This run uses the ASAP7 PDK with modified .lib files. The gates' delay, capacitance and power values were changed, so the results differ from those of the original ASAP7. The other PDK files (.lef, .gds, wire RC) are unchanged.

--- src/rtl/bus_transceiver_seq.sv ---
// bus_transceiver_seq
//   Clocked bidirectional transceiver between an internal data path and an external
//   shared bus. Each command arrives through a valid/ready handshake. A command either
//   drives a latched word onto the bus or receives the bus into zi_out. Dead turnaround
//   cycles are inserted whenever the bus direction changes, so the two ends never drive
//   the bus at the same time.
//
// Ports
//   sysclk     in   system clock, rising edge
//   sys_rst    in   synchronous active-high reset
//   tn         in   test enable; 0 isolates the external bus (io_oe=0, io_out=0)
//   cmd_valid  in   command request
//   cmd_dir    in   0 = drive a_in onto the bus, 1 = receive the bus into zi_out
//   cmd_ready  out  command accepted when cmd_valid && cmd_ready
//   a_in       in   internal data to drive, latched at accept
//   io_in      in   external bus input
//   io_out     out  external bus output value (0 whenever io_oe is low)
//   io_oe      out  external bus output enable
//   zi_out     out  last captured bus value
//   zi_valid   out  one-cycle pulse, concurrent with a zi_out update
//   busy       out  FSM not idle
//
// Parameters
//   WIDTH          data width of the internal and external buses
//   TURN_CYCLES    dead cycles on a direction change, 0..7
//   DRIVE_CYCLES   cycles io_oe stays high per drive command, 1..15
//   SAMPLE_CYCLES  settle cycles before io_in is captured, 1..15
module bus_transceiver_seq #(
  parameter int unsigned WIDTH         = 16,
  parameter int unsigned TURN_CYCLES   = 1,
  parameter int unsigned DRIVE_CYCLES  = 1,
  parameter int unsigned SAMPLE_CYCLES = 1
) (
  input  logic             sysclk,
  input  logic             sys_rst,
  input  logic             tn,
  input  logic             cmd_valid,
  input  logic             cmd_dir,
  output logic             cmd_ready,
  input  logic [WIDTH-1:0] a_in,
  input  logic [WIDTH-1:0] io_in,
  output logic [WIDTH-1:0] io_out,
  output logic             io_oe,
  output logic [WIDTH-1:0] zi_out,
  output logic             zi_valid,
  output logic             busy
);

  typedef enum logic [1:0] {
    StIdle,
    StTurn,
    StDrive,
    StSample
  } state_e;

  // Counter reload values. Each phase lasts (load + 1) cycles.
  // The turn load is guarded so that TURN_CYCLES = 0 never underflows.
  localparam bit         TurnEn     = (TURN_CYCLES != 0);
  localparam logic [3:0] TurnLoad   = TurnEn ? 4'(TURN_CYCLES - 1) : 4'd0;
  localparam logic [3:0] DriveLoad  = 4'(DRIVE_CYCLES - 1);
  localparam logic [3:0] SampleLoad = 4'(SAMPLE_CYCLES - 1);

  state_e             state_q, state_d;
  logic [3:0]         cnt_q, cnt_d;
  logic               dir_q, dir_d;
  logic [WIDTH-1:0]   a_q, a_d;
  logic [WIDTH-1:0]   zi_out_q, zi_out_d;
  logic               zi_valid_q, zi_valid_d;
  logic               io_oe_q, io_oe_d;
  logic [WIDTH-1:0]   io_out_q, io_out_d;
  logic               accept;

  // Ready is a pure function of state and reset, so an upstream source may
  // present a command in the very first idle cycle after a previous one.
  assign cmd_ready = (state_q == StIdle) && !sys_rst;
  assign accept    = cmd_valid && cmd_ready;

  always_comb begin
    state_d    = state_q;
    cnt_d      = cnt_q;
    dir_d      = dir_q;
    a_d        = a_q;
    zi_out_d   = zi_out_q;
    zi_valid_d = 1'b0;

    unique case (state_q)
      StIdle: begin
        if (accept) begin
          dir_d = cmd_dir;
          if (!cmd_dir) begin
            a_d = a_in;
          end
          if (TurnEn && (cmd_dir != dir_q)) begin
            state_d = StTurn;
            cnt_d   = TurnLoad;
          end else if (!cmd_dir) begin
            state_d = StDrive;
            cnt_d   = DriveLoad;
          end else begin
            state_d = StSample;
            cnt_d   = SampleLoad;
          end
        end
      end

      StTurn: begin
        if (cnt_q == 4'd0) begin
          // dir_q already holds the direction of the pending command.
          if (!dir_q) begin
            state_d = StDrive;
            cnt_d   = DriveLoad;
          end else begin
            state_d = StSample;
            cnt_d   = SampleLoad;
          end
        end else begin
          cnt_d = cnt_q - 4'd1;
        end
      end

      StDrive: begin
        if (cnt_q == 4'd0) begin
          state_d = StIdle;
        end else begin
          cnt_d = cnt_q - 4'd1;
        end
      end

      StSample: begin
        if (cnt_q == 4'd0) begin
          zi_out_d   = io_in;
          zi_valid_d = 1'b1;
          state_d    = StIdle;
        end else begin
          cnt_d = cnt_q - 4'd1;
        end
      end

      default: begin
        state_d = StIdle;
      end
    endcase

    // Bus outputs are decoded from the next state so they are registered and
    // line up exactly with the DRIVE state; the value is zeroed whenever the
    // enable is low so a stale word is never presented.
    io_oe_d  = tn && (state_d == StDrive);
    io_out_d = io_oe_d ? a_d : '0;
  end

  always_ff @(posedge sysclk) begin
    if (sys_rst) begin
      state_q    <= StIdle;
      cnt_q      <= 4'd0;
      dir_q      <= 1'b1;
      a_q        <= '0;
      zi_out_q   <= '0;
      zi_valid_q <= 1'b0;
      io_oe_q    <= 1'b0;
      io_out_q   <= '0;
    end else begin
      state_q    <= state_d;
      cnt_q      <= cnt_d;
      dir_q      <= dir_d;
      a_q        <= a_d;
      zi_out_q   <= zi_out_d;
      zi_valid_q <= zi_valid_d;
      io_oe_q    <= io_oe_d;
      io_out_q   <= io_out_d;
    end
  end

  assign io_oe    = io_oe_q;
  assign io_out   = io_out_q;
  assign zi_out   = zi_out_q;
  assign zi_valid = zi_valid_q;
  assign busy     = (state_q != StIdle);

endmodule

--- config.mk ---
export PLATFORM = asap7
export DESIGN_NAME = bus_transceiver_seq
export DESIGN_NICKNAME = d
export VERILOG_FILES = /design/src/rtl/bus_transceiver_seq.sv
export SDC_FILE = /design/constraint.sdc
export NUM_CORES = 1
export LEC_CHECK = 0
export BUFFER_PORTS_ARGS = -buffer_cell BUFx4_ASAP7_75t_R
export CORE_UTILIZATION = 25
export CORNER = TC
export CTS_CLUSTER_DIAMETER = 8
export CTS_CLUSTER_SIZE = 28
export DETAILED_ROUTE_END_ITERATION = 12
export PLACE_DENSITY = 0.5
export SETUP_SLACK_MARGIN = 20.0
export SYNTH_ARGS = -nofsm -noshare
export SYNTH_HDL_FRONTEND = slang
export SYNTH_SLANG_ARGS = --single-unit
export TC_NLDM_LIB_FILES = /design/modified/asap7sc7p5t_AO_RVT_TT_nldm_211120.lib /design/modified/asap7sc7p5t_INVBUF_RVT_TT_nldm_220122.lib /design/modified/asap7sc7p5t_OA_RVT_TT_nldm_211120.lib /design/modified/asap7sc7p5t_SIMPLE_RVT_TT_nldm_211120.lib /design/modified/asap7sc7p5t_SEQ_RVT_TT_nldm_220123.lib
export TNS_END_PERCENT = 30
--- constraint.sdc ---
# times in ps, capacitances in fF
create_clock -name sysclk -period 209 [get_ports sysclk]
set_input_delay 10.45 -clock sysclk [delete_from_list [all_inputs] [get_ports sysclk]]
set_output_delay 10.45 -clock sysclk [all_outputs]
set_load 2 [all_outputs]
--- asap7_excerpts/config.mk ---
# From asap7/config.mk (excerpt)
# The design's config.mk overrides what is set with ?=.
export DONT_USE_CELLS          = *x1p*_ASAP7* *xp*_ASAP7*
export DONT_USE_CELLS          += SDF* ICG*
export IO_PLACER_H             ?= M4
export IO_PLACER_V             ?= M5
export PLACE_DENSITY ?= 0.60
export MIN_ROUTING_LAYER       ?= M2
export MIN_CLK_ROUTING_LAYER   ?= M4
export MAX_ROUTING_LAYER       ?= M7
--- asap7_excerpts/tech.lef ---
# From asap7/lef/asap7_tech_1x_201209.lef (excerpt)
LAYER M1
  TYPE ROUTING ;
  DIRECTION VERTICAL ;
  PITCH 0.036 ;
  WIDTH 0.018 ;
END M1
LAYER M2
  TYPE ROUTING ;
  DIRECTION HORIZONTAL ;
  WIDTH 0.018 ;
  PITCH 0.045 0.036 ;
END M2
LAYER M3
  TYPE ROUTING ;
  DIRECTION VERTICAL ;
  PITCH 0.036 ;
  WIDTH 0.018 ;
END M3
LAYER M4
  TYPE ROUTING ;
  DIRECTION HORIZONTAL ;
  PITCH 0.048 ;
  WIDTH 0.024 ;
END M4
LAYER M5
  TYPE ROUTING ;
  DIRECTION VERTICAL ;
  PITCH 0.048 ;
  WIDTH 0.024 ;
END M5
LAYER M6
  TYPE ROUTING ;
  DIRECTION HORIZONTAL ;
  PITCH 0.064 ;
  WIDTH 0.032 ;
END M6
LAYER M7
  TYPE ROUTING ;
  DIRECTION VERTICAL ;
  PITCH 0.064 ;
  WIDTH 0.032 ;
  TYPE ROUTING ;
  DIRECTION VERTICAL ;
END M7
# From asap7/lef/asap7sc7p5t_28_R_1x_220121a.lef (excerpt)
SITE asap7sc7p5t
  CLASS CORE ;
  SIZE 0.054 BY 0.270 ;
END asap7sc7p5t
--- asap7_excerpts/setRC.tcl ---
# From asap7/setRC.tcl (excerpt)
# kohm/um and fF/um, for estimates until the routed wires are extracted.
set_layer_rc -layer M2 -resistance 4.62311E-02 -capacitance 1.84542E-01
set_layer_rc -layer M3 -resistance 3.63251E-02 -capacitance 1.53955E-01
set_layer_rc -layer M4 -resistance 2.03083E-02 -capacitance 1.89434E-01
set_layer_rc -layer M5 -resistance 1.93005E-02 -capacitance 1.71593E-01
set_layer_rc -layer M6 -resistance 1.18619E-02 -capacitance 1.76146E-01
set_layer_rc -layer M7 -resistance 1.25311E-02 -capacitance 1.47030E-01
set_wire_rc -signal -resistance 3.23151E-02 -capacitance 1.73323E-01
set_wire_rc -clock -resistance 5.13971E-02 -capacitance 1.44549E-01
--- asap7_excerpts/modified/cells.lib ---
/* modified .lib (not the original values) */
/* Excerpt of the modified library that the flow read. It holds, for a selection of cell families,
   the type with the most instances after synthesis of run 1. Some cells of the worst setup path
   after layout of run 1 are included. Some of that path's arcs have their delay table, with only
   the index points near the path's slews and loads. Where several tables fit an arc's edges, the
   slowest sets its delay; tables that set no delay on this path are left out. The other tables are
   samples, cut to their first index points. All files have the units and conditions of the first.
   Other cells, attributes and tables are omitted. */
/* /design/modified/asap7sc7p5t_AO_RVT_TT_nldm_211120.lib (modified) */
library (asap7sc7p5t_AO_RVT_TT_nldm_211120) {
  delay_model : table_lookup;
  capacitive_load_unit (1,ff);
  leakage_power_unit : "1pW";
  time_unit : "1ps";
  voltage_unit : "1V";
  input_threshold_pct_fall : 50;
  input_threshold_pct_rise : 50;
  nom_voltage : 0.7;
  output_threshold_pct_fall : 50;
  output_threshold_pct_rise : 50;
  slew_lower_threshold_pct_fall : 10;
  slew_lower_threshold_pct_rise : 10;
  slew_upper_threshold_pct_fall : 90;
  slew_upper_threshold_pct_rise : 90;
  lu_table_template (delay_template_7x7_x1) {
    variable_1 : input_net_transition;
    variable_2 : total_output_net_capacitance;
  }
  cell (AO21x1_ASAP7_75t_R) {
    area : 0.08748;
    leakage_power () {
      value : 179.573;
    }
    pin (Y) {
      direction : output;
      function : "(A1 * A2) + (B)";
      timing () {
        related_pin : "A1";
        timing_sense : positive_unate;
        timing_type : combinational;
        cell_rise (delay_template_7x7_x1) {
          index_1 ("5, 10, 20");
          index_2 ("0.72, 1.44");
          values ( \
            "14.4725, 17.3131", \
            "15.4342, 18.2734", \
            "17.2006, 20.0428" \
          );
        }
      }
    }
    pin (A1) {
      direction : input;
      capacitance : 0.511543;
    }
    pin (A2) {
      direction : input;
      capacitance : 0.524418;
    }
    pin (B) {
      direction : input;
      capacitance : 0.525078;
    }
  }
}
/* /design/modified/asap7sc7p5t_INVBUF_RVT_TT_nldm_220122.lib (modified) */
library (asap7sc7p5t_INVBUF_RVT_TT_nldm_211120) {
  lu_table_template (delay_template_7x7_x1) {
    variable_1 : input_net_transition;
    variable_2 : total_output_net_capacitance;
  }
  power_lut_template (power_template_7x7_x1) {
    variable_1 : input_transition_time;
    variable_2 : total_output_net_capacitance;
  }
  cell (BUFx2_ASAP7_75t_R) {
    area : 0.0729;
    leakage_power () {
      value : 341.065;
    }
    pin (Y) {
      direction : output;
      function : "A";
      internal_power () {
        related_pin : "A";
        rise_power (power_template_7x7_x1) {
          index_1 ("5, 10");
          index_2 ("1.44, 2.88");
          values ( \
            "0.252, 0.264051", \
            "0.246715, 0.257765" \
          );
        }
      }
    }
    pin (A) {
      direction : input;
      capacitance : 0.646478;
    }
  }
  cell (BUFx4f_ASAP7_75t_R) {
    area : 0.11664;
    pin (Y) {
      direction : output;
      function : "A";
      timing () {
        related_pin : "A";
        timing_sense : positive_unate;
        timing_type : combinational;
        cell_fall (delay_template_7x7_x1) {
          index_1 ("10, 20, 40");
          index_2 ("2.88, 5.76, 11.52");
          values ( \
            "16.0756, 18.5083, 22.8414", \
            "19.041, 21.5309, 25.8533", \
            "24.193, 26.7951, 31.1992" \
          );
        }
      }
    }
    pin (A) {
      direction : input;
      capacitance : 1.21507;
    }
  }
  cell (INVx1_ASAP7_75t_R) {
    area : 0.04374;
    leakage_power () {
      value : 116.13;
    }
    pin (Y) {
      direction : output;
      function : "!A";
      timing () {
        related_pin : "A";
        timing_sense : negative_unate;
        timing_type : combinational;
        cell_rise (delay_template_7x7_x1) {
          index_1 ("5, 10");
          index_2 ("0.72, 1.44, 2.88");
          values ( \
            "8.42672, 12.0063, 19.0021", \
            "10.6132, 14.1714, 21.1217" \
          );
        }
      }
      internal_power () {
        related_pin : "A";
        rise_power (power_template_7x7_x1) {
          index_1 ("5, 10, 20");
          index_2 ("0.72, 1.44");
          values ( \
            "0.104555, 0.107291", \
            "0.0999638, 0.102545", \
            "0.0983539, 0.0999853" \
          );
        }
      }
    }
    pin (A) {
      direction : input;
      capacitance : 0.526939;
    }
  }
}
/* /design/modified/asap7sc7p5t_OA_RVT_TT_nldm_211120.lib (modified) */
library (asap7sc7p5t_OA_RVT_TT_nldm_211120) {
  lu_table_template (delay_template_7x7_x1) {
    variable_1 : input_net_transition;
    variable_2 : total_output_net_capacitance;
  }
  cell (OA21x2_ASAP7_75t_R) {
    area : 0.10206;
    leakage_power () {
      value : 298.741;
    }
    pin (Y) {
      direction : output;
      function : "(A1 * B) + (A2 * B)";
      timing () {
        related_pin : "B";
        timing_sense : positive_unate;
        timing_type : combinational;
        when : "(A1 * !A2)";
        cell_fall (delay_template_7x7_x1) {
          index_1 ("10, 20, 40");
          index_2 ("1.44, 2.88");
          values ( \
            "18.523, 21.478", \
            "22.0844, 25.0395", \
            "28.1106, 31.178" \
          );
        }
      }
    }
    pin (A1) {
      direction : input;
      capacitance : 0.465935;
    }
    pin (A2) {
      direction : input;
      capacitance : 0.491308;
    }
    pin (B) {
      direction : input;
      capacitance : 0.481029;
    }
  }
}
/* /design/modified/asap7sc7p5t_SIMPLE_RVT_TT_nldm_211120.lib (modified) */
library (asap7sc7p5t_SIMPLE_RVT_TT_nldm_211120) {
  lu_table_template (delay_template_7x7_x1) {
    variable_1 : input_net_transition;
    variable_2 : total_output_net_capacitance;
  }
  cell (AND2x2_ASAP7_75t_R) {
    area : 0.08748;
    leakage_power () {
      value : 381.954;
    }
    pin (Y) {
      direction : output;
      function : "(A * B)";
      timing () {
        related_pin : "B";
        timing_sense : positive_unate;
        timing_type : combinational;
        cell_fall (delay_template_7x7_x1) {
          index_1 ("10, 20");
          index_2 ("1.44, 2.88, 5.76");
          values ( \
            "15.1095, 17.3809, 21.2463", \
            "17.7919, 20.0486, 23.9247" \
          );
        }
      }
    }
    pin (A) {
      direction : input;
      capacitance : 0.488159;
    }
    pin (B) {
      direction : input;
      capacitance : 0.531585;
    }
  }
  cell (NAND2x1_ASAP7_75t_R) {
    area : 0.08748;
    leakage_power () {
      value : 206.192;
    }
    pin (Y) {
      direction : output;
      function : "(!A) + (!B)";
      timing () {
        related_pin : "B";
        timing_sense : negative_unate;
        timing_type : combinational;
        cell_fall (delay_template_7x7_x1) {
          index_1 ("20, 40, 80");
          index_2 ("1.44, 2.88, 5.76");
          values ( \
            "13.371, 18.1006, 26.5053", \
            "17.2372, 23.6304, 33.4098", \
            "21.8157, 30.6208, 43.9121" \
          );
        }
      }
    }
    pin (A) {
      direction : input;
      capacitance : 0.990183;
    }
    pin (B) {
      direction : input;
      capacitance : 0.990331;
    }
  }
  cell (NOR2x1_ASAP7_75t_R) {
    area : 0.08748;
    leakage_power () {
      value : 154.278;
    }
    pin (Y) {
      direction : output;
      function : "(!A * !B)";
      timing () {
        related_pin : "A";
        timing_sense : negative_unate;
        timing_type : combinational;
        cell_rise (delay_template_7x7_x1) {
          index_1 ("5, 10");
          index_2 ("0.72, 1.44");
          values ( \
            "7.69181, 10.017", \
            "8.93795, 11.2815" \
          );
        }
      }
    }
    pin (A) {
      direction : input;
      capacitance : 0.921251;
    }
    pin (B) {
      direction : input;
      capacitance : 0.935806;
    }
  }
  cell (OR5x1_ASAP7_75t_R) {
    area : 0.11664;
    leakage_power () {
      value : 185.909;
    }
    pin (Y) {
      direction : output;
      function : "(A) + (B) + (C) + (D) + (E)";
      timing () {
        related_pin : "E";
        timing_sense : positive_unate;
        timing_type : combinational;
        cell_fall (delay_template_7x7_x1) {
          index_1 ("5, 10, 20");
          index_2 ("0.72, 1.44, 2.88");
          values ( \
            "36.3426, 39.9886, 45.7838", \
            "37.2241, 40.8408, 46.6695", \
            "38.7318, 42.3527, 48.1766" \
          );
        }
      }
    }
    pin (A) {
      direction : input;
      capacitance : 0.475328;
    }
    pin (B) {
      direction : input;
      capacitance : 0.432094;
    }
    pin (C) {
      direction : input;
      capacitance : 0.430566;
    }
    pin (D) {
      direction : input;
      capacitance : 0.431145;
    }
    pin (E) {
      direction : input;
      capacitance : 0.465468;
    }
  }
  cell (XOR2x2_ASAP7_75t_R) {
    area : 0.16038;
    leakage_power () {
      value : 514.484;
    }
    pin (Y) {
      direction : output;
      function : "(A * !B) + (!A * B)";
      timing () {
        related_pin : "A";
        timing_sense : positive_unate;
        timing_type : combinational;
        when : "!B";
        cell_rise (delay_template_7x7_x1) {
          index_1 ("5, 10, 20");
          index_2 ("1.44, 2.88, 5.76");
          values ( \
            "24.8611, 29.0774, 36.3035", \
            "26.163, 30.3765, 37.6025", \
            "28.5771, 32.7709, 39.9717" \
          );
        }
      }
    }
    pin (A) {
      direction : input;
      capacitance : 1.08659;
    }
    pin (B) {
      direction : input;
      capacitance : 1.147;
    }
  }
}
/* /design/modified/asap7sc7p5t_SEQ_RVT_TT_nldm_220123.lib (modified) */
library (asap7sc7p5t_SEQ_RVT_TT_nldm_220123) {
  lu_table_template (delay_template_7x7) {
    variable_1 : input_net_transition;
    variable_2 : total_output_net_capacitance;
  }
  power_lut_template (passive_power_template_7x1) {
    variable_1 : input_transition_time;
  }
  cell (DFFHQNx1_ASAP7_75t_R) {
    area : 0.2916;
    leakage_power () {
      value : 314.74;
    }
    pin (QN) {
      direction : output;
      function : "IQN";
      timing () {
        related_pin : "CLK";
        timing_sense : non_unate;
        timing_type : rising_edge;
        cell_rise (delay_template_7x7) {
          index_1 ("10, 20, 40");
          index_2 ("1.44, 2.88, 5.76, 11.52");
          values ( \
            "39.0475, 44.8423, 54.5555, 71.8089", \
            "41.4271, 47.2212, 56.9353, 74.1884", \
            "45.3713, 51.1696, 60.8805, 78.1436" \
          );
        }
      }
    }
    pin (CLK) {
      direction : input;
      capacitance : 0.427262;
      internal_power () {
        when : "(!D * !QN)";
        fall_power (passive_power_template_7x1) {
          index_1 ("5, 10, 20");
          values ( \
            "0.510715, 0.50766, 0.50241" \
          );
        }
      }
    }
    pin (D) {
      direction : input;
      capacitance : 0.50294;
    }
    ff (IQN,IQNN) {
      clocked_on : "CLK";
      next_state : "!D";
    }
  }
}
# results with the modified .lib
; After elaboration in Yosys (flattened, before gate mapping)
; Cells that the tools add are included.
[totals]
register_bits = 57
input_bits = 37
out_inout_bits = 36
word_cells = 46
[op_classes]
add_sub_neg = 1
n_eq_ne = 7
n_mux = 15
bitwise = 2
reduce_logical = 13
[ops]
columns = cell, count
row1 = $mux W16, 3
row2 = $mux W4, 3
row3 = $pmux W4 S3, 1
row4 = $mux W2, 4
row5 = $eq A2 B2 Y1 const B, 3
row6 = $pmux W2 S3, 1
row7 = $reduce_and A2 Y1, 3
row8 = $reduce_or A2 Y1, 3
row9 = $logic_not A4 Y1, 1
row10 = $ne A2 B2 Y1 const B, 2
row11 = $sub A4 B1 Y4 const B, 1
row12 = $logic_and A1 B1 Y1, 3
row13 = $mux W1, 3
row14 = $eq A2 B1 Y1 const B, 1
row15 = $logic_not A2 Y1, 1
row16 = $not A1 Y1, 2
row17 = $reduce_bool A2 Y1, 1
row18 = $logic_not A1 Y1, 1
row19 = $ne A1 B1 Y1, 1

; Logic depth before layout (Yosys ltp)
; Gate-level depths: netlist of run 1.
[logic_depth]
depth_word = 9
depth_mapped = 7
ltp_nobuf = 4

; Least setup slack after synthesis of run 1
; Ideal clock, no wire load.
[synth_timing]
path_type = register to register
start = reg cnt_q[0]
end = reg io_out_q[0], in the netlist io_out[0]
setup_time_ps = 12.1
t_arrival_ps = 182.7
required_time_ps = 196.9
path_slack_ps = 14.2
path_stages_with_launch = 6
path_buffers = 1
synth_period_minus_slack_ps = 194.8
path_cell_list = DFFHQNx1 -> AND4x2 -> OA21x2 -> OA31x2 -> BUFx6f -> AND3x1
[synth_via]
elab_chain_cells = 7
word_cells_on_any_way = 8
classes_between = 1 x eq/ne / 3 x mux / 1 x bitwise / 3 x reduce/logical
[synth_rtl]
columns = element, line
row1 = start: declaration, 64  ; logic [3:0] cnt_q, cnt_d;
row2 = start signal: assignment, 163  ; cnt_q <= cnt_d;
row3 = $logic_not A4 Y1 (*), "107, 122, 130"
row4 = $mux W2 (on tied branches), "107, 122, 130"
row5 = $pmux W2 S3 (*), 86  ; unique case (state_q)
row6 = $eq A2 B2 Y1 (*), 147  ; io_oe_d = tn && (state_d == StDrive);
row7 = $logic_and A1 B1 Y1 (*), 147
row8 = $not A1 Y1 (no line) (*), --
row9 = $reduce_or A2 Y1 (no line) (*), --
row10 = end signal: assignment, 169  ; io_out_q <= io_out_d;
row11 = end: declaration, 70  ; logic [WIDTH-1:0] io_out_q, io_out_d;
; Mark *: on every way between the ends. The rest lies on a longest branch, timed or not.
; A chain may end at the register's enable or synchronous reset.

; Worst setup path after layout of run 1
[layout_timing]
start = reg state_q[1]
end = reg a_q[10]
[layout_via]
elab_chain_cells = 5
[layout_rtl]
columns = element, line
row1 = start: declaration, 63  ; state_e state_q, state_d;
row2 = start signal: assignment, 153  ; state_q <= StIdle;
row3 = start signal: assignment, 162  ; state_q <= state_d;
row4 = $logic_not A2 Y1 (*), "75, 86"
row5 = $logic_and A1 B1 Y1, 75  ; assign cmd_ready = (state_q == StIdle) && !sys_rst;
row6 = $logic_and A1 B1 Y1, 76  ; assign accept = cmd_valid && cmd_ready;
row7 = $mux W16, 88  ; if (accept) begin
row8 = $mux W16 (*), 86
row9 = end signal: assignment, 156  ; a_q <= '0;
row10 = end signal: assignment, 165  ; a_q <= a_d;
row11 = end: declaration, 66  ; logic [WIDTH-1:0] a_q, a_d;
; Marked as above.

; The excerpt's cells in the synthesized netlist of run 1
[synth_cells_by_type]
columns = cell_type, count, area_um2
row1 = DFFHQNx1, 57, 16.621
row2 = INVx1, 57, 2.493
row3 = BUFx2, 33, 2.406
row4 = OA21x2, 20, 2.041
row5 = AND2x2, 19, 1.662
row6 = AO21x1, 18, 1.575
row7 = OR5x1, 16, 1.866
row8 = NAND2x1, 5, 0.437
row9 = NOR2x1, 3, 0.262
row10 = XOR2x2, 1, 0.160
row11 = other types (16), 57, 6.386
row12 = all cells, 286, 35.911

; Worst setup path after layout of run 1, arc by arc
; Loads are pin plus wire capacitance. Wire resistance can move a delay away from a plain table lookup.
[layout_path_start]
path_type = register to register
launch_clock_arrival_ps = 50.7
[layout_arcs]
columns = cell_type, arc, edge_in_out, wire_delay_in_ps, in_slew_ps, output_load_fF, arc_delay_ps
row1 = DFFHQNx1, CLK to QN, rise to rise, 0.0, 17.3, 5.05, 53.5
row2 = NAND2x1, B to Y, rise to fall, 0.6, 41.8, 2.34, 21.4
row3 = BUFx6f, A to Y, fall to fall, 0.2, 26.0, 9.09, 21.8
row4 = BUFx4f, A to Y, fall to fall, 1.4, 15.0, 3.10, 17.6
row5 = OR5x1, E to Y, fall to fall, 0.4, 8.6, 0.79, 37.3
row6 = OA21x2, B to Y, fall to fall, 0.1, 13.1, 1.59, 19.9
row7 = AND2x2, B to Y, fall to fall, 0.2, 12.0, 0.59, 14.3
[layout_path_end]
t_arrival_ps = 239.3
required_time_ps = 256.3
path_slack_ps = 16.9

# results with the modified .lib
==> results, run 1 <==
- The clock period minus worst slack is 192 ps.
- The share of the Yosys chip area taken by registers is 0.463.
- The final weighted congestion in routability-driven placement is 0.545.
- The wire length of the first global-routing pass is 1200 um.
- The worst ir drop on vdd is 3.93 mV.
- At the pin with the least slew margin, the transition time is 69.6 ps.
- The normalized max-slew margin is 0.783.
- The total inserted antenna cells is 0.
- The H-tree generated during clock tree synthesis spans 3 levels.
- The pin count of the biggest net entering global routing is 40.
- TritonCTS built the clock tree.
- The proportion of synthesized flip-flops having asynchronous set or reset is 0.
- The delay of the slowest cell on the worst path is 54 ps.
- The number of maximum-capacitance violations is 0.
- The initial detailed-routing violation count is 46.
- The share of synthesized area in the top cell type comes to 0.463.
- For the worst setup path, the data arrival time is 239 ps.
- The overall global routing resource usage is 0.0484.
- The class of the tightest hold or removal check is in2reg.
- The number of storage elements in the synthesis netlist is 57.
- The synthesized net count is 323.
- For this run, the post-layout net count is 407.
- The filler cell count in the final layout is 697.
- For this configuration, the core starts out at a cell density of 0.253.
- The type of element launching the critical path is a register.
- The count of TritonRoute iterations in the first routing pass is 3.
- Measured on the finished design, the core utilization comes to 0.339.
- Measured along the x axis, the die boundary spans 14.0 um.
- The die footprint is 196 um2.
- The kind of cell with the highest combined delay along the critical path is simple AND/OR/NAND/NOR gates.
- Averaged over all synthesized cells, the footprint is 0.126 um2.
- The reg2reg setup slack is 17 ps.
- The placed wire-length estimate is 515 um.
- The number of global-route vias before repair was 2512.
- The number of buffers and inverters on the critical path is 2.
- The growth of design area from synthesis to finish is 33.9%.
- The critical path ends at a_q[10].
- In this run the power density over the cells is 16400 nW/um2.
- The top-level I/O count is 73.
- Excluding fillers, the count of instances in the completed layout stands at 463.
- The slowest stage of the critical path belongs to the cell DFFHQNx1_ASAP7_75t_R.
- Detailed routing placed a total of 68 um of wire on M4.
- The M2 routed wirelength after detailed routing is 315 um.
- Summed over all layers, the global routing overflow is 0.
- In this run the worst setup path begins at state_q[1].
- The clock skew is 3.13 ps.
- The most area-hungry cell type in the Yosys netlist is DFFHQNx1_ASAP7_75t_R.
- The height of the chip is 14.0 um.
- The startpoint of the lowest-slack register-to-register path is state_q[1].
- Traced cell by cell, the critical path runs through NAND2x1, BUFx6f, BUFx4f, OR5x1, OA21x2, AND2x2.
- Along the worst path, the maximum fanout reaches 8.
- For this run, the number of Yosys warnings is 1.
- After detailed routing, the average wire length per cell comes to 1.63 um.
- Of the cells placed in the final design, the portion with a size suffix greater than 1 is 0.512.
- The final wirelength is 756 um.
- The final count of pins violating max slew is 0.
- The number of vias in the routed layout is 2589.
- The clock sink count is 57.
- The site row count is 44.
- In the synthesized netlist, the number of instances is 286.
- The buffer cell driving the clock tree root is BUFx4_ASAP7_75t_R.
- The worst reg2reg path endpoint is a_q[10].
- For this design the static power due to leakage is 0.101 uW.
- The M3 wirelength from detailed routing is 339 um.
- The residual antenna-violating net count after detailed routing is 0.
- The total chip power is 788 uW.
- The most common flop cell mapped by yosys is DFFHQNx1_ASAP7_75t_R.
- The clock latency on the worst-skew pair is 51 ps.
- Setup repair after global routing could not meet its margin everywhere.
- For this run, design rule violations remaining after detail routing come to 0.
- The count of endpoints failing setup in the final report is 0.
- After clock tree synthesis, the clock-pin slew on the worst setup and hold paths is 19 ps.
- By area the synthesized netlist is led by DFFHQNx1_ASAP7_75t_R (46%), INVx1_ASAP7_75t_R (6.9%), BUFx2_ASAP7_75t_R (6.7%).
- Counting distinct cell types in the post-synthesis netlist gives 26.
- The count of endpoints failing hold in the final timing report came to 0.
- Dividing the detail-routed via count by the number of cells gives 5.59.
- The total number of cells along the worst setup path is 6.
- For the worst setup path, the data required time is 256 ps.
- The mapped cell area is 35.9 um2.
- No sink is reached through more buffers than the 2 on the longest clock path.
- The commonest cells after synthesis are DFFHQNx1_ASAP7_75t_R (57), INVx1_ASAP7_75t_R (57), BUFx2_ASAP7_75t_R (33), OA21x2_ASAP7_75t_R (20).
- In this run, CTS created clock tree buffers numbering 9.
- The worst reg2reg path depth is 6.
- The critical path is of the reg2reg type.
- The run finished with clean final reports.
- The final total negative setup slack is 0 ps.
- The endpoint kind of the worst setup timing path is a register.
- After floorplanning, the core was sized to cover 142 um2.
- The achievable clock frequency is 5.21 GHz.
- Of the available clock period, the critical path in the final layout requires 0.919.
- The number of placed instances, taps included, is 421.
- During placement, the flow inserted port buffers numbering 72.
[per-stage QoR]
stage / hold slack, ps / instance area [um2] / setup slack (ps)
after floorplan: 31.4 / 35.9 / 14.2
after global placement: 35.4 / 43.9 / 9.48
after detailed placement: 35.6 / 43.9 / 8.44
after CTS: 4.67 / 47.1 / 10.1
after global routing: 4.67 / 48.1 / 12.9
final: 6.41 / 48.1 / 16.9
[layout by cell type, fill, tap and decap left out, types with 2 or more instances in the layout]
cell / instances
BUFx4_ASAP7_75t_R: 80
INVx1_ASAP7_75t_R: 56
DFFHQNx1_ASAP7_75t_R: 56
OA21x2_ASAP7_75t_R: 20
AND2x2_ASAP7_75t_R: 19
AND3x1_ASAP7_75t_R: 19
AO21x1_ASAP7_75t_R: 18
BUFx2_ASAP7_75t_R: 18
OR5x1_ASAP7_75t_R: 16
OA211x2_ASAP7_75t_R: 16
BUFx3_ASAP7_75t_R: 13
BUFx6f_ASAP7_75t_R: 6
BUFx4f_ASAP7_75t_R: 4
NAND2x1_ASAP7_75t_R: 3
AO221x1_ASAP7_75t_R: 3
AOI21x1_ASAP7_75t_R: 3
AO32x1_ASAP7_75t_R: 3
INVx2_ASAP7_75t_R: 2
AND4x2_ASAP7_75t_R: 2
NAND2x2_ASAP7_75t_R: 2
NOR2x1_ASAP7_75t_R: 2
INVx4_ASAP7_75t_R: 2
[power by group]
part / leakage [uW] / total [uW] / internal, uW / switching [uW]
Combinational: 0.0786 / 185 / 118 / 66.2
Clock: 0.00485 / 289 / 163 / 126
Sequential: 0.0173 / 314 / 308 / 5.57
[layer usage]
| metal | part of all wire | global-route usage |
|---|---|---|
| M7 | 0 | 0 |
| M4 | 0.090 | 0.0278 |
| M2 | 0.42 | 0.102 |
| M6 | 0 | 0 |
| M5 | 0.044 | 0.0168 |
| M3 | 0.45 | 0.0905 |
[worst min-delay path by stage]
stage	from	to	slack, ps	cells after the start
5_1_grt	cmd_valid	cnt_q[0]	5	4
3_3_place_gp	sys_rst	state_q[0]	35	2
2_1_floorplan	sys_rst	state_q[0]	31	2
4_1_cts	cmd_valid	cnt_q[0]	5	4
3_5_place_dp	sys_rst	state_q[0]	36	2
6_report	cmd_valid	cnt_q[0]	6	4
[final cells by class]
class / count / area [um2] / area share
timing repair buffer: 110 / 10.8 / 0.225
tap: 88 / 2.57 / 0.0533
clock inverter: 4 / 0.394 / 0.00818
clock buffer: 12 / 1.27 / 0.0264
sequential: 57 / 16.6 / 0.346
inverter: 58 / 2.57 / 0.0533
multi-input combinational: 134 / 13.9 / 0.288
[registers in the layout, summed over array words and instances, names as in the netlist]
name and cells:
cnt_q 4, zi_out 16, state_q 2, a_q 16, io_oe 1, dir_q 1
zi_valid 1, io_out 16
[what timing repair did]
action,in CTS,in global routing
setup buffers,1,7
pin swaps,0,3
gates cloned,0,0
endpoints found under the setup margin,35,19
gates resized for setup,2,12
hold buffers,18,0
endpoints found under the hold margin,20,0
[worst reg2reg max path, delay by kind of cell, from the launching register on]
| family | cells | stage delay (ps) |
|---|---|---|
| AOI/OAI and AO/OA | 1 | 20 |
| and+or+nand+nor | 3 | 74 |
| buffers and inverters | 2 | 41 |
| DFF | 1 | 54 |
[cell families (layout without fill, tap and decap cells)]
group | Yosys count | count (layout) | synth area share
buf+inv | 95 | 184 | 0.156
xor+xnor | 1 | 1 | 0.00447
flops | 57 | 57 | 0.463
compound gates | 65 | 65 | 0.194
simple gates | 68 | 68 | 0.183
Note: power is estimated with default switching activity, not from simulation.
==> run 2, diff against run 1 <==
- REMOVE_ABC_BUFFERS: default -> 1
# results with the modified .lib
==> run 2 against run 1 <==
Compared with the run above:
- die area stayed put
- critical path depth is 1 higher
- sequential power about the same
- non-clock buffer count unchanged
- register-to-register slack better by 9 ps
- worst hold slack better by 1.6 ps
- cell count stayed put
==> results, run 2 (synthesized netlist as in run 1, its figures left out) <==
- The growth of design area from synthesis to finish is 34.1%.
- The starting density of the core is 0.253.
- The static power due to leakage is 0.101 uW.
- In this run the critical register-to-register path is captured at a_q[1].
- The total chip power is 799 uW.
- The number of maximum-capacitance violations is 0.
- Derived from the worst setup path, the maximum achievable clock frequency is 5.46 GHz.
- The height of the chip is 14.0 um.
- The type of the worst setup path is reg2reg.
- Of all nets on the critical path, the largest fanout is 8.
- The total global routing overflow is 0.
- The routed design could run at a clock period as short as 183 ps.
- Data arrives at the worst endpoint at 230 ps.
- The number of levels in the clock H-tree is 3.
- At the placement stage, the worst setup path has a slack of 7.46 ps.
- Together, buffers and inverters on the worst path number 3.
- The number of port buffers is 72.
- After floorplanning, the core was divided into 44 placement rows.
- The core region area is 142 um2.
- Among cell families on the critical path, the largest total delay comes from simple AND/OR/NAND/NOR gates.
- The count of endpoints failing hold in the final timing report is 0.
- Counting the fill cells in the layout gives 681.
- The launching element of the worst setup path is state_q[1].
- The clock skew is 2.98 ps.
- The TritonCTS clock tree is done.
- After the first detailed-routing iteration, the DRC count stood at 37.
- In this run the tightest slew margin relative to its limit is 0.826.
- The average wire per standard cell is 1.70 um.
- Pin placement for this block handled 73 I/O pins.
- The buffer cell driving the clock tree root is BUFx4_ASAP7_75t_R.
- The clock transition at the registers of the reported paths is 16 ps.
- Setup repair after global routing could not meet its margin everywhere.
- Leaving out fill and tap cells, the most frequent cell in the layout is BUFx4_ASAP7_75t_R.
- The class of the tightest hold or removal check is in2reg.
- The post-layout worst setup margin is 25.8 ps.
- The critical path goes through BUFx3, NAND2x2, BUFx6f, BUFx3, OR5x1, OA21x2, AND2x2.
- The final count of pins violating max slew is 0.
- In the routed design, unresolved DRC markers number 0.
- The placed wire-length estimate is 525 um.
- The critical path runs through a total of 7 cells.
- The power density over the cells is 16600 nW/um2.
- The worst setup path is captured at a register.
- For this run, the slowest stage of the critical path takes 40 ps.
- The clock reaches the later pin of the worst-skew pair after 51 ps.
- The clock drives 57 sinks.
- The number of global-route vias before repair is 2557.
- For the final routed database, the setup TNS stands at 0 ps.
- The residual antenna-violating net count after detailed routing is 0.
- The proportion of layout cells with a drive suffix above 1 is 0.509.
- Setup violations remaining at the end of the flow were counted as 0.
- For this run, the total global-route usage over all layers was measured as 0.0507.
- The number of cells on the worst reg-to-reg path is 7.
- The source of the worst hold timing path is sys_rst.
- Counting stages on the worst path, the most repeated cell is BUFx3_ASAP7_75t_R.
- The routed layout has 2620 vias.
- The reg2reg setup slack is 26 ps.
- The first global-routing pass estimated 1240 um of wire.
- The final clock period utilization by the worst path is 0.877.
- Dividing the detail-routed via count by the number of cells gives 5.66.
- The die is 14.0 um wide.
- IR analysis of the VDD net gives a maximum drop of 3.29 mV.
- After the last flow step, the layout net total stands at 407.
- In the layout the commonest cells are BUFx4_ASAP7_75t_R (81), INVx1_ASAP7_75t_R (57), DFFHQNx1_ASAP7_75t_R (56).
- The type of element launching the critical path is a register.
- The transition time at the pin with the least slew margin is 55.5 ps.
- For this design, the slowest cell found on the critical path is DFFHQNx1_ASAP7_75t_R.
- In this run the deepest clock path goes through 2 buffers.
- The worst path required time is 256 ps.
- The final weighted congestion in routability-driven placement is 0.543.
- 0 antenna diodes ended up in the layout.
- The die footprint is 196 um2.
- The critical path ends at a_q[1].
- The run finished with clean final reports.
- Wires add up to 789 um.
- The first TritonRoute pass finished after 4 iterations.
- The pin count of the biggest net entering global routing is 40.
- In this run the critical register-to-register path is launched from state_q[1].
- Buffers inserted during clock tree synthesis total 9.
## run 2: report_power, final
group | internal, uW | total, uW | leakage (uW) | switching [uW]
Combinational | 117 | 184 | 0.0788 | 66.9
Clock | 185 | 302 | 0.00494 | 117
Sequential | 309 | 313 | 0.0173 | 4.47
Total | 611 | 799 | 0.101 | 188
## run 2: area by class of cell
type	instances	area (um2)	area share
well taps	88	2.57	0.0533
multi-input cells	134	13.9	0.289
clock inverters	2	0.175	0.00363
flip-flops and latches	57	16.6	0.346
repair buffers	110	10.8	0.224
clock buffers	14	1.50	0.0312
inverters	58	2.55	0.0530
## run 2: repair_timing
action | 4_1_cts | 5_1_grt
gates cloned | 0 | 1
pin swaps | 0 | 2
hold endpoints to repair | 20 | 0
resized for setup | 2 | 9
setup buffers | 8 | 0
endpoints found under the setup margin | 35 | 26
hold buffers | 18 | 0
## run 2: metrics by stage
step                cells   util  cell area [um2]  hold WS (ps)
finish                463  0.340             48.1          8.03
floorplan             249      -             32.9          6.93
global route          463  0.340             48.1          5.20
CTS                   462  0.337             47.7          6.33
detailed placement    420  0.310             43.9          35.2
global placement      420  0.310             43.9          35.1
## run 2: per-layer routing
layer / up-vias / wire length [um] / global-route usage
M1: 1104 / - / -
M2: 1358 / 321 / 0.106
M3: 118 / 368 / 0.0966
M4: 40 / 64 / 0.0268
M5: 0 / 34 / 0.0190
M6: 0 / 0 / 0
M7: - / 0 / 0
## run 2: how the worst min path moves through the flow
stage,to,slack [ps],cells after the start
final,cnt_q[1],8,4
after global placement,cnt_q[0],35,2
after detailed placement,cnt_q[0],35,2
after global routing,cnt_q[1],5,4
after CTS,cnt_q[0],6,4
after floorplan,cnt_q[0],7,1
## run 2: worst reg2reg max path: cells and delay by family (launching register included)
| family | cells | stage delay (ps) |
|---|---|---|
| AO/OA/AOI/OAI | 1 | 20 |
| buffers and inverters | 3 | 55 |
| AND/OR/NAND/NOR | 3 | 65 |
| flip-flops | 1 | 40 |
==> run 3, diff against run 2 <==
--- a/constraint.sdc
+++ b/constraint.sdc
@@ -3,3 +3,3 @@
 set_input_delay 10.45 -clock sysclk [delete_from_list [all_inputs] [get_ports sysclk]]
 set_output_delay 10.45 -clock sysclk [all_outputs]
-set_load 2 [all_outputs]
+set_load 5 [all_outputs]
# results with the modified .lib
==> run 3 against run 2 <==
Compared with the run above:
- maximum frequency down 1.4%
- worst hold slack got worse by 0.30 ps
- clock power about the same
- cell count shrank 0.22%
- sequential share of layout area is 0.17 points higher
- clock skew rose by 0.092 ps
- clock-buffer cell count stayed put
- via count is 0.15% lower
- non-clock buffer count shrank 1
- routed wire length shrank 0.63%
- critical path depth decreased by 1
- global-route usage about the same
- highest routed layer unchanged
==> results, run 3 (synthesized netlist as in run 1, its figures left out) <==
- Across the run, the number of max-cap violations was 0.
- The final clock period utilization by the worst path is 0.889.
- The cell sitting at the root of the clock tree is a BUFx4_ASAP7_75t_R.
- The number of remaining DRC errors is 0.
- The worst hold path belongs to the class in2reg.
- The filler cell count in the final layout is 682.
- In the layout the commonest cells are BUFx4_ASAP7_75t_R (80), INVx1_ASAP7_75t_R (57), DFFHQNx1_ASAP7_75t_R (56).
- The number of levels in the clock H-tree is 3.
- The number of port buffers is 72.
- The number of placed instances with taps included is 420.
- The overall global routing resource usage is 0.0506.
- In the final layout, the multi-input gates occupy 13.8 um2.
- Setup repair after global routing could not meet its margin everywhere.
- Setup violations remaining at the end of the flow were counted as 0.
- Following the worst setup path forward leads to its endpoint at io_out[3].
- Global routing finished with a remaining overflow of 0.
- By instance count, the cell type seen most on the critical path is BUFx3_ASAP7_75t_R.
- The starting density of the core is 0.253.
- Entering global routing, the biggest net connects 40 pins.
- Counting along the longest clock path gives a buffer depth of 2.
- The standard cell area after detailed placement is 43.9 um2.
- After clock tree synthesis, the clock-pin slew on the worst setup and hold paths is 16 ps.
- Walking the worst path, the cells encountered are BUFx3, BUFx3, AND5x1, BUFx4f, OA21x2, AND3x1.
- The count of endpoints failing hold in the final timing report came to 0.
- The run finished with clean final reports.
- The analysis attributes to cell leakage a power of 0.100 uW.
- At the pin with the least slew margin, the transition time is 55.3 ps.
- The M2 routed wirelength after detailed routing is 313 um.
- At the end of the flow, the number of nets in the layout was 406.
- The die is 14.0 um tall.
- The routed layout has 2616 vias.
- The final count of pins violating max slew was 0.
- Detailed routing placed a total of 364 um of wire on M3.
- Before antenna repair, the detailed router went through 4 iterations.
- The total number of cells along the worst setup path is 6.
- Counting I/O delays and the setup requirement, the final critical path takes 186 ps.
- The worst reg2reg path depth is 6.
- The core utilization of the finished layout is 0.338.
- The critical path contains buffers and inverters numbering 3 combined.
- Detailed placement finished with a half-perimeter wire length of 525 um.
- The worst-case IR drop observed on VDD is 3.28 mV.
- The launching element of the worst setup path is state_q[1].
- The site row count is 44.
- On the critical path, the stage with the largest delay is an instance of DFFHQNx1_ASAP7_75t_R.
- The worst reg2reg path endpoint is io_out[3].
- The congestion estimate from routability-driven global placement came to 0.543.
- Of all nets on the critical path, the largest fanout is 17.
- The core region area is 142 um2.
- The total inserted antenna cells is 0.
- For this design the ratio of total power to cell area is 16800 nW/um2.
- The source of the worst hold timing path is sys_rst.
- The worst path arrival time is 227 ps.
- Compared with the post-synthesis result, the final layout area differs by 33.4%.
- The width of the chip is 14.0 um.
- The first routing iteration left 39 violations.
- The clock skew is 3.07 ps.
- The delay of the slowest cell on the worst path is 40 ps.
- The proportion of layout cells with a drive suffix above 1 is 0.508.
- The number of global-route vias before repair is 2554.
- The die footprint is 196 um2.
- For this run, the number of standard cells in the final layout without fillers is 462.
- The startpoint of the lowest-slack register-to-register path is state_q[1].
- The type of the worst setup path is reg2reg.
- The sum of M4 wire segment lengths after detailed routing is 72 um.
- The clock drives 57 sinks.
- The routed via count divided by cell count is 5.66.
- The register cell area after layout is 16.6 um2.
- The top-level I/O count is 73.
- The achievable clock frequency is 5.38 GHz.
- After routing the design area is 47.9 um2.
- Across all hold checks on the routed design, the worst slack comes to 7.73 ps.
- Among cell families on the critical path, the largest total delay comes from buffers and inverters.
- The worst setup path is captured at a register.
- After detailed routing, the average wire length per cell comes to 1.70 um.
- Data on the critical path is required at its endpoint by 250 ps.
- The leading cell type in the layout, fill and taps excluded is BUFx4_ASAP7_75t_R.
- The TritonCTS clock tree is done.
- The type of element launching the critical path is a register.
- The normalized max-slew margin is 0.827.
- The residual antenna-violating net count after detailed routing is 0.
- The reg2reg setup slack is 23 ps.
- The clock latency on the worst-skew pair is 51 ps.
- For this block, the routed nets add up to 784 um of wire.
- Clock tree synthesis inserted a total of 9 buffers.
- The wire length of the first global-routing pass is 1240 um.
run 3: cell types whose count changed in the layout (fill, tap and decap cells not counted), sizes merged:
cell	change
BUF	-1
run 3: worst min path at each step:
stage               slack [ps]  depth (start not counted)        to
floorplan                    7                          1  cnt_q[0]
finish                       8                          4  cnt_q[1]
detailed placement          35                          2  cnt_q[0]
global placement            35                          2  cnt_q[0]
CTS                          6                          4  cnt_q[0]
global route                 5                          4  cnt_q[1]
run 3: cell type report:
cell class / count / share of cell area
Clock buffer: 14 / 0.0313
Clock inverter: 2 / 0.00365
Inverter: 58 / 0.0533
Multi-Input combinational cell: 134 / 0.288
Sequential cell: 57 / 0.347
Tap cell: 88 / 0.0536
Timing Repair Buffer: 109 / 0.222
run 3: metal layers:
layer,part of all wire,vias to the layer above,global-route usage
M7,0,-,0
M6,0,0,0
M5,0.043,0,0.0190
M4,0.092,38,0.0268
M3,0.46,143,0.0964
M2,0.40,1333,0.106
M1,-,1102,-
run 3: stage by stage:
| stage | setup slack [ps] | TNS [ps] | power (uW) |
|---|---|---|---|
| 2_1_floorplan | -19.5 | -578 | 417 |
| 3_3_place_gp | 10.8 | 0 | 489 |
| 3_5_place_dp | 7.46 | 0 | 489 |
| 4_1_cts | 15.8 | 0 | 809 |
| 5_1_grt | 18.5 | 0 | 829 |
| 6_report | 23.2 | 0 | 805 |
run 3: what timing repair did:
| item | in CTS | in global routing |
|---|---|---|
| pin swaps | 0 | 2 |
| gates cloned | 0 | 0 |
| endpoints found under the setup margin | 35 | 27 |
| resized for setup | 2 | 5 |
| setup buffers | 8 | 0 |
| endpoints found under the hold margin | 20 | 0 |
| hold buffers | 18 | 0 |
run 3: power by group:
group	internal (uW)	switching [uW]
Clock	185	117
Sequential	309	4.47
Combinational	115	75.2
Total	608	197
run 3: tightest hold or removal path: cells and delay by family:
family | cells | cell delay, ps
buf+inv | 2 | 32
compound gates | 1 | 16
simple gates | 1 | 9
